==> src/rtl/count_step_monitor_pkg.sv <==
// Shared types and helpers for the count_step_monitor slice.
package count_step_monitor_pkg;

    typedef enum logic [1:0] {
        ST_EMPTY = 2'd0,
        ST_TRACK = 2'd1,
        ST_FAULT = 2'd2
    } state_e;

    localparam int unsigned CALC_W = 32;

    // value + 1 wrapped to 'width' bits; callers narrow the result with an explicit cast
    function automatic logic [CALC_W-1:0] next_count(input logic [CALC_W-1:0] value,
                                                     input int unsigned        width);
        logic [CALC_W-1:0] mask;
        mask = (CALC_W'(1) << width) - CALC_W'(1);
        return (value + CALC_W'(1)) & mask;
    endfunction

endpackage

==> src/rtl/count_step_monitor_if.sv <==
// Sample/clear inputs and health outputs of the counter step monitor.
interface count_step_monitor_if #(
    parameter int unsigned W       = 2,
    parameter int unsigned WRAPS_W = 4
);
    logic               in_valid;
    logic [W-1:0]       in_count;
    logic               clr;
    logic               wrap_pulse;
    logic [WRAPS_W-1:0] wrap_count;
    logic               step_err;
    logic               fault;
    logic [W-1:0]       fault_prev;
    logic [W-1:0]       fault_value;
    logic               tracking;

    modport master (
        output in_valid, in_count, clr,
        input  wrap_pulse, wrap_count, step_err, fault, fault_prev, fault_value, tracking
    );

    modport slave (
        input  in_valid, in_count, clr,
        output wrap_pulse, wrap_count, step_err, fault, fault_prev, fault_value, tracking
    );
endinterface

==> src/rtl/count_step_monitor_sat_counter.sv <==
// Saturating up-counter; holds at all-ones instead of rolling over.
module sat_counter #(
    parameter int unsigned WIDTH = 4
) (
    input  logic             clk,
    input  logic             rstn,
    input  logic             clr,
    input  logic             inc,
    output logic [WIDTH-1:0] count
);
    logic [WIDTH-1:0] count_q, count_d;

    always_comb begin
        count_d = count_q;
        if (clr)
            count_d = '0;
        else if (inc && (count_q != '1))
            count_d = count_q + WIDTH'(1);
    end

    always_ff @(posedge clk or negedge rstn) begin
        if (!rstn) count_q <= '0;
        else       count_q <= count_d;
    end

    assign count = count_q;
endmodule

==> src/rtl/count_step_monitor.sv <==
// Checks that an upstream counter only holds or steps by +1, counts wraps, latches faults.
// Define COUNT_STEP_MONITOR_ASSERT_EN to compile in the concurrent health assertions.
module count_step_monitor
    import count_step_monitor_pkg::*;
#(
    parameter int unsigned W       = 2,
    parameter int unsigned WRAPS_W = 4
) (
    input  logic                 clk,
    input  logic                 rstn,
    count_step_monitor_if.slave  bus
);
    localparam logic [1:0] S_EMPTY = ST_EMPTY;
    localparam logic [1:0] S_TRACK = ST_TRACK;
    localparam logic [1:0] S_FAULT = ST_FAULT;

    logic [1:0]   state_q, state_d;
    logic [W-1:0] prev_q, prev_d;
    logic [W-1:0] fault_prev_q, fault_prev_d;
    logic [W-1:0] fault_value_q, fault_value_d;
    logic         wrap_pulse_q, wrap_pulse_d;
    logic         step_err_q, step_err_d;
    logic         fault_q, fault_d;
    logic         tracking_q, tracking_d;
    logic         wrap_inc_c;
    logic [W-1:0] exp_c;

    assign exp_c = W'(next_count(CALC_W'(prev_q), W));

    // Next-state and capture logic; clr always wins over a same-cycle sample.
    always_comb begin
        state_d       = state_q;
        prev_d        = prev_q;
        fault_prev_d  = fault_prev_q;
        fault_value_d = fault_value_q;
        wrap_pulse_d  = 1'b0;
        step_err_d    = 1'b0;
        wrap_inc_c    = 1'b0;

        case (state_q)
            S_EMPTY: begin
                if (bus.clr) begin
                    prev_d = '0;
                end else if (bus.in_valid) begin
                    prev_d  = bus.in_count;
                    state_d = S_TRACK;
                end
            end
            S_TRACK: begin
                if (bus.clr) begin
                    prev_d  = '0;
                    state_d = S_EMPTY;
                end else if (bus.in_valid) begin
                    if (bus.in_count == exp_c) begin
                        prev_d = bus.in_count;
                        if (prev_q == '1) begin
                            wrap_pulse_d = 1'b1;
                            wrap_inc_c   = 1'b1;
                        end
                    end else if (bus.in_count != prev_q) begin
                        step_err_d    = 1'b1;
                        fault_prev_d  = prev_q;
                        fault_value_d = bus.in_count;
                        state_d       = S_FAULT;
                    end
                end
            end
            S_FAULT: begin
                if (bus.clr) begin
                    prev_d        = '0;
                    fault_prev_d  = '0;
                    fault_value_d = '0;
                    state_d       = S_EMPTY;
                end
            end
            default: begin
                prev_d  = '0;
                state_d = S_EMPTY;
            end
        endcase

        fault_d    = (state_d == S_FAULT);
        tracking_d = (state_d == S_TRACK);
    end

    always_ff @(posedge clk or negedge rstn) begin
        if (!rstn) begin
            state_q       <= S_EMPTY;
            prev_q        <= '0;
            fault_prev_q  <= '0;
            fault_value_q <= '0;
            wrap_pulse_q  <= 1'b0;
            step_err_q    <= 1'b0;
            fault_q       <= 1'b0;
            tracking_q    <= 1'b0;
        end else begin
            state_q       <= state_d;
            prev_q        <= prev_d;
            fault_prev_q  <= fault_prev_d;
            fault_value_q <= fault_value_d;
            wrap_pulse_q  <= wrap_pulse_d;
            step_err_q    <= step_err_d;
            fault_q       <= fault_d;
            tracking_q    <= tracking_d;
        end
    end

    // Wrap counter survives clr; only reset clears it.
    sat_counter #(.WIDTH(WRAPS_W)) u_wrap_cnt (
        .clk   (clk),
        .rstn  (rstn),
        .clr   (1'b0),
        .inc   (wrap_inc_c),
        .count (bus.wrap_count)
    );

    assign bus.wrap_pulse  = wrap_pulse_q;
    assign bus.step_err    = step_err_q;
    assign bus.fault       = fault_q;
    assign bus.fault_prev  = fault_prev_q;
    assign bus.fault_value = fault_value_q;
    assign bus.tracking    = tracking_q;

`ifdef COUNT_STEP_MONITOR_ASSERT_EN
    a_no_dual_pulse: assert property (@(posedge clk) disable iff (!rstn)
        !(wrap_pulse_q && step_err_q));

    a_fault_sticky: assert property (@(posedge clk) disable iff (!rstn)
        (fault_q && !bus.clr) |=> fault_q);

    a_wrap_sat: assert property (@(posedge clk) disable iff (!rstn)
        1'b1 |=> (bus.wrap_count >= $past(bus.wrap_count)));

    // A wrap lands prev on zero, which the first disjunct already admits.
    a_track_mono: assert property (@(posedge clk) disable iff (!rstn)
        (tracking_q && $past(tracking_q)) |-> ((prev_q == '0) || (prev_q >= $past(prev_q))));
`endif

endmodule

==> src/flat_wrapper.sv <==
// flat-port wrapper written by rule: the top's interface ports become plain ports
module count_step_monitor_flat import count_step_monitor_pkg::*;
#(
    parameter int unsigned W       = 2,
    parameter int unsigned WRAPS_W = 4
)
  (clk, rstn, bus_in_valid, bus_in_count, bus_clr, bus_wrap_pulse, bus_wrap_count, bus_step_err, bus_fault, bus_fault_prev, bus_fault_value, bus_tracking);
  count_step_monitor_if #(.W(W), .WRAPS_W(WRAPS_W)) bus_i ();
  input  logic clk;
  input  logic rstn;
  input wire logic [$bits(bus_i.in_valid)-1:0] bus_in_valid;
  input wire logic [$bits(bus_i.in_count)-1:0] bus_in_count;
  input wire logic [$bits(bus_i.clr)-1:0] bus_clr;
  output wire logic [$bits(bus_i.wrap_pulse)-1:0] bus_wrap_pulse;
  output wire logic [$bits(bus_i.wrap_count)-1:0] bus_wrap_count;
  output wire logic [$bits(bus_i.step_err)-1:0] bus_step_err;
  output wire logic [$bits(bus_i.fault)-1:0] bus_fault;
  output wire logic [$bits(bus_i.fault_prev)-1:0] bus_fault_prev;
  output wire logic [$bits(bus_i.fault_value)-1:0] bus_fault_value;
  output wire logic [$bits(bus_i.tracking)-1:0] bus_tracking;
  assign bus_i.in_valid = bus_in_valid;
  assign bus_i.in_count = bus_in_count;
  assign bus_i.clr = bus_clr;
  assign bus_wrap_pulse = bus_i.wrap_pulse;
  assign bus_wrap_count = bus_i.wrap_count;
  assign bus_step_err = bus_i.step_err;
  assign bus_fault = bus_i.fault;
  assign bus_fault_prev = bus_i.fault_prev;
  assign bus_fault_value = bus_i.fault_value;
  assign bus_tracking = bus_i.tracking;
  count_step_monitor #(.W(W), .WRAPS_W(WRAPS_W)) u_core (.clk(clk), .rstn(rstn), .bus(bus_i));
endmodule
==> config.mk <==
export PLATFORM = asap7
export DESIGN_NAME = count_step_monitor_flat
export DESIGN_NICKNAME = d
export VERILOG_FILES = /design/src/rtl/count_step_monitor_pkg.sv /design/src/rtl/count_step_monitor_if.sv /design/src/rtl/count_step_monitor_sat_counter.sv /design/src/rtl/count_step_monitor.sv /design/src/flat_wrapper.sv
export SDC_FILE = /design/constraint.sdc
export NUM_CORES = 1
export LEC_CHECK = 0
export BUFFER_PORTS_ARGS = -buffer_cell BUFx2_ASAP7_75t_R
export CAP_MARGIN = 40
export CORE_ASPECT_RATIO = 1.1
export CORE_MARGIN = 0.5
export CORE_UTILIZATION = 56
export CORNER = BC
export CTS_BUF_LIST = BUFx4_ASAP7_75t_R BUFx8_ASAP7_75t_R
export CTS_CLUSTER_DIAMETER = 8
export DETAILED_ROUTE_END_ITERATION = 6
export PLACE_DENSITY_LB_ADDON = 0.2
export SLEW_MARGIN = 0
export SYNTH_ARGS = -nofsm -noshare
export SYNTH_HDL_FRONTEND = slang
export SYNTH_SLANG_ARGS = --single-unit
==> constraint.sdc <==
# times in ps, capacitances in fF
create_clock -name clk -period 220 [get_ports clk]
set_input_delay 22 -clock clk [delete_from_list [all_inputs] [get_ports clk]]
set_output_delay 22 -clock clk [all_outputs]
set_load 5 [all_outputs]
==> results of run 1 <==
==> cells in the mapped netlist (2+ instances only) <==
| library cell | n | area share, % |
|---|---|---|
| NOR2x1 | 5 | 3.7 |
| OR3x1 | 4 | 3.0 |
| AND2x2 | 2 | 1.5 |
| NAND2x1 | 9 | 6.7 |
| AOI21x1 | 3 | 3.0 |
| OA21x2 | 6 | 5.2 |
| AND3x1 | 3 | 2.2 |
| DFFASRHQNx1 | 14 | 45 |
| INVx1 | 19 | 7.1 |
| AO21x1 | 9 | 6.7 |
| AO32x1 | 3 | 3.0 |
==> area by class of cell <==
cell class	instances	area, um^2
Tie cell	14	0.612
Fill cell	131	4.72
Timing Repair Buffer	20	1.47
Clock buffer	3	0.306
Sequential cell	14	5.31
Inverter	20	0.904
Multi-Input combinational cell	53	5.26
Tap cell	34	0.991
==> kinds of logic after synthesis <==
logic type | Yosys count | share of synthesized area (%)
buf+inv | 22 | 9.11
other cells | 1 | 0.375
compound gates | 23 | 20.0
xor+xnor | 2 | 2.75
simple gates | 28 | 22.3
flops | 14 | 45.4
==> routing by layer <==
metal	track usage, %	share of wire, %	up-vias
M4	1.41	9.0	12
M7	0	0	-
M5	4.63	4.0	0
M2	19.0	33	483
M1	-	-	347
M3	17.2	54	64
M6	0	0	0
==> power by group <==
| part | switching (mW) | total [mW] | internal (mW) |
|---|---|---|---|
| Sequential | 0.0113 | 0.104 | 0.0923 |
| Combinational | 0.0609 | 0.111 | 0.0501 |
| Clock | 0.0297 | 0.0625 | 0.0327 |
| Total | 0.102 | 0.277 | 0.175 |
==> worst paths after layout <==
check | to | slack [ps]
setup / recovery | u_core.u_wrap_cnt.count[2] | 25
min in group clk | u_core.prev_q[1] | 2
setup reg to reg | u_core.u_wrap_cnt.count[2] | 25
hold / removal | u_core.bus.tracking | 0.9
max in group asynchronous | u_core.bus.wrap_pulse | 210
hold reg to reg | u_core.bus.fault_prev[1] | 45
==> state kept, by name, summed over array words and instances (netlist names) <==
register,count
u_core.bus.fault_prev,2
u_core.bus.fault_value,2
u_core.bus.wrap_pulse,1
u_core.u_wrap_cnt.count,4
u_core.bus.step_err,1
u_core.bus.fault,1
u_core.prev_q,2
u_core.bus.tracking,1
==> stage by stage <==
stage | setup WS (ps) | area (um^2) | total power, mW
2_1_floorplan | 27.7 | 12.2 | 0.191
3_3_place_gp | 30.8 | 14.4 | 0.214
3_5_place_dp | 27.6 | 14.4 | 0.215
4_1_cts | 25.7 | 14.9 | 0.277
5_1_grt | 21.1 | 14.9 | 0.284
6_report | 25.0 | 14.9 | 0.277
==> worst max-delay path, stage by stage, from the launching register on <==
cell         delay [ps]
DFFASRHQNx1          51
OR4x1                28
OR5x2                48
OR3x1                27
OR3x1                23
AND2x4               14
==> what timing repair did <==
action                                 in CTS  in global routing
setup buffers                               0                  0
endpoints found under the hold margin      15                  0
resized for setup                           0                  0
hold buffers                                2                  0
==> results.toml, run 1 <==
[clock_tree]
clk_path_buf_depth = 2
htree_levels = 1
clk_pin_slew_ps = 13
clock-root-buffer = "BUFx4"
cts_inserted_buffers = 3
cts_tree = "done"
clock-sinks = 14
insertion_delay_ps = 36

[flow_run]
drv_cap = 0

[pwr]
powerDensity_nw_per_um2 = 18600
cellLeakagePower_nw = 7.23
ir_worst_vdd_uv = 8070

[sta]
rsz0062_at_grt = "no"
slew_headroom_pct = 84.3
finalSetupViolCount = 0
hold_violations = 0
fmax_ghz = 5.13
finalCritPeriodShare_pct = 88.6
hold_slack_ps = 0.900
finClkSkew_ps = 1.24
setup_tns_ps = 0
tightestPinTransition_ps = 50.4
drv_slew = 0
fin_crit_ps = 195

[worst_setup_path]
worst_setup_path_start_kind = "flop"
critPathMaxFanout = 6
end_kind = "flop"
cp.required_ps = 253
r2r_start = "u_core.prev_q[0]"
reg2reg_depth = 5
crit_type = "reg2reg"
startpoint = "u_core.prev_q[0]"
crit_arrival_ps = 228

[cells_and_area]
drive_gt1_share_pct = 30.6
area_growth_pct = 27.2
final_util_pct = 75.9
final_nets = 132
antenna_cells = 0
layout_common_cells = "19 x INVx1, 19 x BUFx2, 14 x DFFASRHQNx1, 14 x TIEHIx1"
final_cells = 158

[synth]
yosysWarnings = 1
avgSynthCellArea_um2 = 0.130
synth-seq-area-share_pct = 45.4
synthCells = 90
async_flop_share_pct = 100
syn-cell-area_um2 = 11.7
ys_types = 24
synth-main-ff-cell = "DFFASRHQNx1"
ys_seq_elements = 14

[routing]
num_vias = 906
routed_wl_um = 200
route.m4.wl_um = 18
viasPerCell = 5.73
initialDrtViolationCount = 15
wl_m3_um = 107
ant_nets = 0
drt-m2-wl_um = 65
wl_per_cell_um = 1.27
drc = 0
first_pass_iters = 2

[global_route]
grt_pass1_vias = 836
grt_start_max_net_pins = 15
grt-ovfl-total = 0
grt_usage_pct = 8.58
grt_pass1_wl_um = 336

[place]
io_buffers = 17
dp_hpwl_um = 157
place_congestion = 0.521
place_inst = 153

[floorplanning]
rows = 17
io_pins = 18
fp.dieW_um = 5.35
die-area_um2 = 31.0
die_y_um = 5.79
initial_core_util_pct = 59.6
coreArea_um2 = 19.6

[status]
status = "finished, final reports clean"

[worst_hold_path]
min_path_type = "in2async"
Note: power is estimated with default switching activity, not from simulation.
==> run 2: changes to the inputs <==
Settings changed: CORE_UTILIZATION 56 to 57, SYNTH_HIERARCHICAL set to 1, SYNTH_MINIMUM_KEEP_SIZE set to 0.
==> run 2 against run 1 <==
  * Clock power is 36% higher
  * Routed wire length is 11% higher
  * Design area is 6.1% higher
  * Combinational power is 53% lower
  * Power is 26% lower
  * Count of clock-buffer cells in the layout is 1 higher
  * First-iteration DRC count is 27% lower
  * Fmax is 6.6% higher
  * Die area is 4.1% higher
  * Core utilization is 1.7 points lower
==> results.toml, run 2 <==
[worst_setup_path]
r2r_end = "u_core/u_wrap_cnt/count[1]"
setup.worst_path.end = "u_core/u_wrap_cnt/count[1]"
end_kind = "flop"
r2r_slack_ps = 37
r2r_start = "u_core/prev_q[0]"
path_delay_family = "simple AND/OR/NAND/NOR gates"
crit_arrival_ps = 216
startpoint = "u_core/prev_q[0]"
crit_type = "reg2reg"
crit_chain = "NOR2x1 -> AND5x1 -> INVx2 -> OR3x1 -> OA211x2"
critPathMaxFanout = 5
reg2reg_depth = 5
cp.required_ps = 253
critPathSlowestCell = "DFFASRHQNx1"
worst-path-buf-inv = 1
worstSetupPathDepth = 5
worst_setup_path_start_kind = "flop"
max_stage_delay_ps = 56

[global_route]
grt_usage_pct = 9.62
grt-ovfl-total = 0
grt_pass1_vias = 879
grt_pass1_wl_um = 377
grt_start_max_net_pins = 15

[cells_and_area]
final_cells = 161
layout_common_cells = "19 x BUFx2, 14 x INVx1, 14 x DFFASRHQNx1, 14 x TIEHIx1, 10 x NOR2x1"
largest_reg_flops = 4
final_nets = 132
design_area_um2 = 15.8
final_common_cell = "BUFx2"
area_growth_pct = 26.3
antenna_cells = 0
drive_gt1_share_pct = 36.8

[place]
io_buffers = 17
placed_cell_area_um2 = 15.1
place_inst = 155
dp_hpwl_um = 174
place_congestion = 0.509

[routing]
drc = 0
initialDrtViolationCount = 11
num_vias = 947
routed_wl_um = 221
wl_per_cell_um = 1.37
first_pass_iters = 2
viasPerCell = 5.88
ant_nets = 0

[sta]
finalSetupViolCount = 0
finClkSkew_ps = 1.34
drv_slew = 0
fin_crit_ps = 183
rsz0062_at_grt = "no"
setup_tns_ps = 0
fmax_ghz = 5.47
slew_headroom_pct = 86.0
tightestPinTransition_ps = 44.8
finalCritPeriodShare_pct = 83.2
hold_violations = 0

[floorplanning]
rows = 18
die-area_um2 = 32.3
die_y_um = 5.91
io_pins = 18
fp.dieW_um = 5.46
initial_core_util_pct = 58.7
coreArea_um2 = 21.3

[synth]
avgSynthCellArea_um2 = 0.139
synth-main-ff-cell = "DFFASRHQNx1"
yosysWarnings = 34
ys_seq_elements = 14
ys_types = 27
synthTopCellsByArea = "DFFASRHQNx1 43%, NOR2x1 7.0%, OA222x2 5.6%"
synth_common_cells = "14 x DFFASRHQNx1, 14 x INVx1, 10 x NOR2x1"
yosys.area.top_type = "DFFASRHQNx1"
async_flop_share_pct = 100
synthCells = 90
syn-cell-area_um2 = 12.5
synth_top_area_share_pct = 42.5
synth-seq-area-share_pct = 42.5

[clock_tree]
insertion_delay_ps = 37
cts_tree = "done"
clock-sinks = 14
clk_path_buf_depth = 2
clk_pin_slew_ps = 14
cts_inserted_buffers = 3
htree_levels = 1
clock-root-buffer = "BUFx4"
postCtsSetupRepairBufs = 0

[status]
status = "finished, final reports clean"

[pwr]
swShare_pct = 32.9
cellLeakagePower_nw = 7.38
p_total_mw = 0.206
powerDensity_nw_per_um2 = 13100
seq_power_share_pct = 33.3
internal_power_mw = 0.138
pwr-share-clk_pct = 41.3
ir_worst_vdd_uv = 4900
comb_power_share_pct = 25.4
p_switching_mw = 0.0678

[worst_hold_path]
min_path_type = "in2reg"

[flow_run]
drv_cap = 0
[run 2: final cells by class]
class	instances	area, um^2
sequential	14	5.31
tie	17	0.744
timing repair buffer	19	1.39
multi-input combinational	52	5.86
clock buffer	4	0.481
tap	36	1.05
fill	112	5.50
inverter	19	0.933
[run 2: worst min path at each step]
stage	startpoint	end	cells past startpoint
detailed placement	rstn	u_core/u_wrap_cnt/count[3]	1
global route	bus_clr	u_core/bus.fault	3
floorplan	rstn	u_core/bus.fault	0
CTS	rstn	u_core/prev_q[1]	2
global placement	rstn	u_core/u_wrap_cnt/count[3]	1
finish	bus_clr	u_core/bus.fault	3
[run 2: what timing repair did]
action / 4_1_cts / 5_1_grt
hold endpoints to repair: 14 / 3
hold buffers: 1 / 1
gates resized for setup: 0 / 0
[run 2: cell families after synthesis]
family	count (synthesis)	share of synthesized area, %
flip-flops	14	42.5
other	3	1.05
XOR/XNOR	3	3.86
AO/OA/AOI/OAI	17	18.1
AND/OR/NAND/NOR	32	25.0
buffers and inverters	21	9.46
[run 2: per-layer routing]
metal	vias up	wire length, um	GRT usage, %
M2	529	76	19.7
M1	357	-	-
M7	-	0	0
M6	0	0	0
M4	14	13	2.34
M3	47	125	21.2
M5	0	6	3.70
[run 2: tightest hold or removal path: cells and delay by family]
kind	cells	cell delay, ps
and+or+nand+nor	2	19
buffers and inverters	1	15
[run 2: stage by stage]
stage          utilization [%]  setup slack [ps]  hold slack [ps]
2_1_floorplan                -              46.8             5.10
3_3_place_gp              71.2              43.7             26.4
3_5_place_dp              71.2              40.9             26.3
4_1_cts                   73.8              38.0            0.163
5_1_grt                   74.1              32.4             8.10
6_report                  74.1              37.1             7.77
[run 2: power by group through the flow]
stage	Sequential (mW)	Combinational, mW	Clock, mW
after floorplan	0.0682	0.0426	0
after global placement	0.0698	0.0508	0
after detailed placement	0.0700	0.0511	0
after CTS	0.0686	0.0517	0.0851
after global routing	0.0689	0.0542	0.0888
final	0.0686	0.0524	0.0852
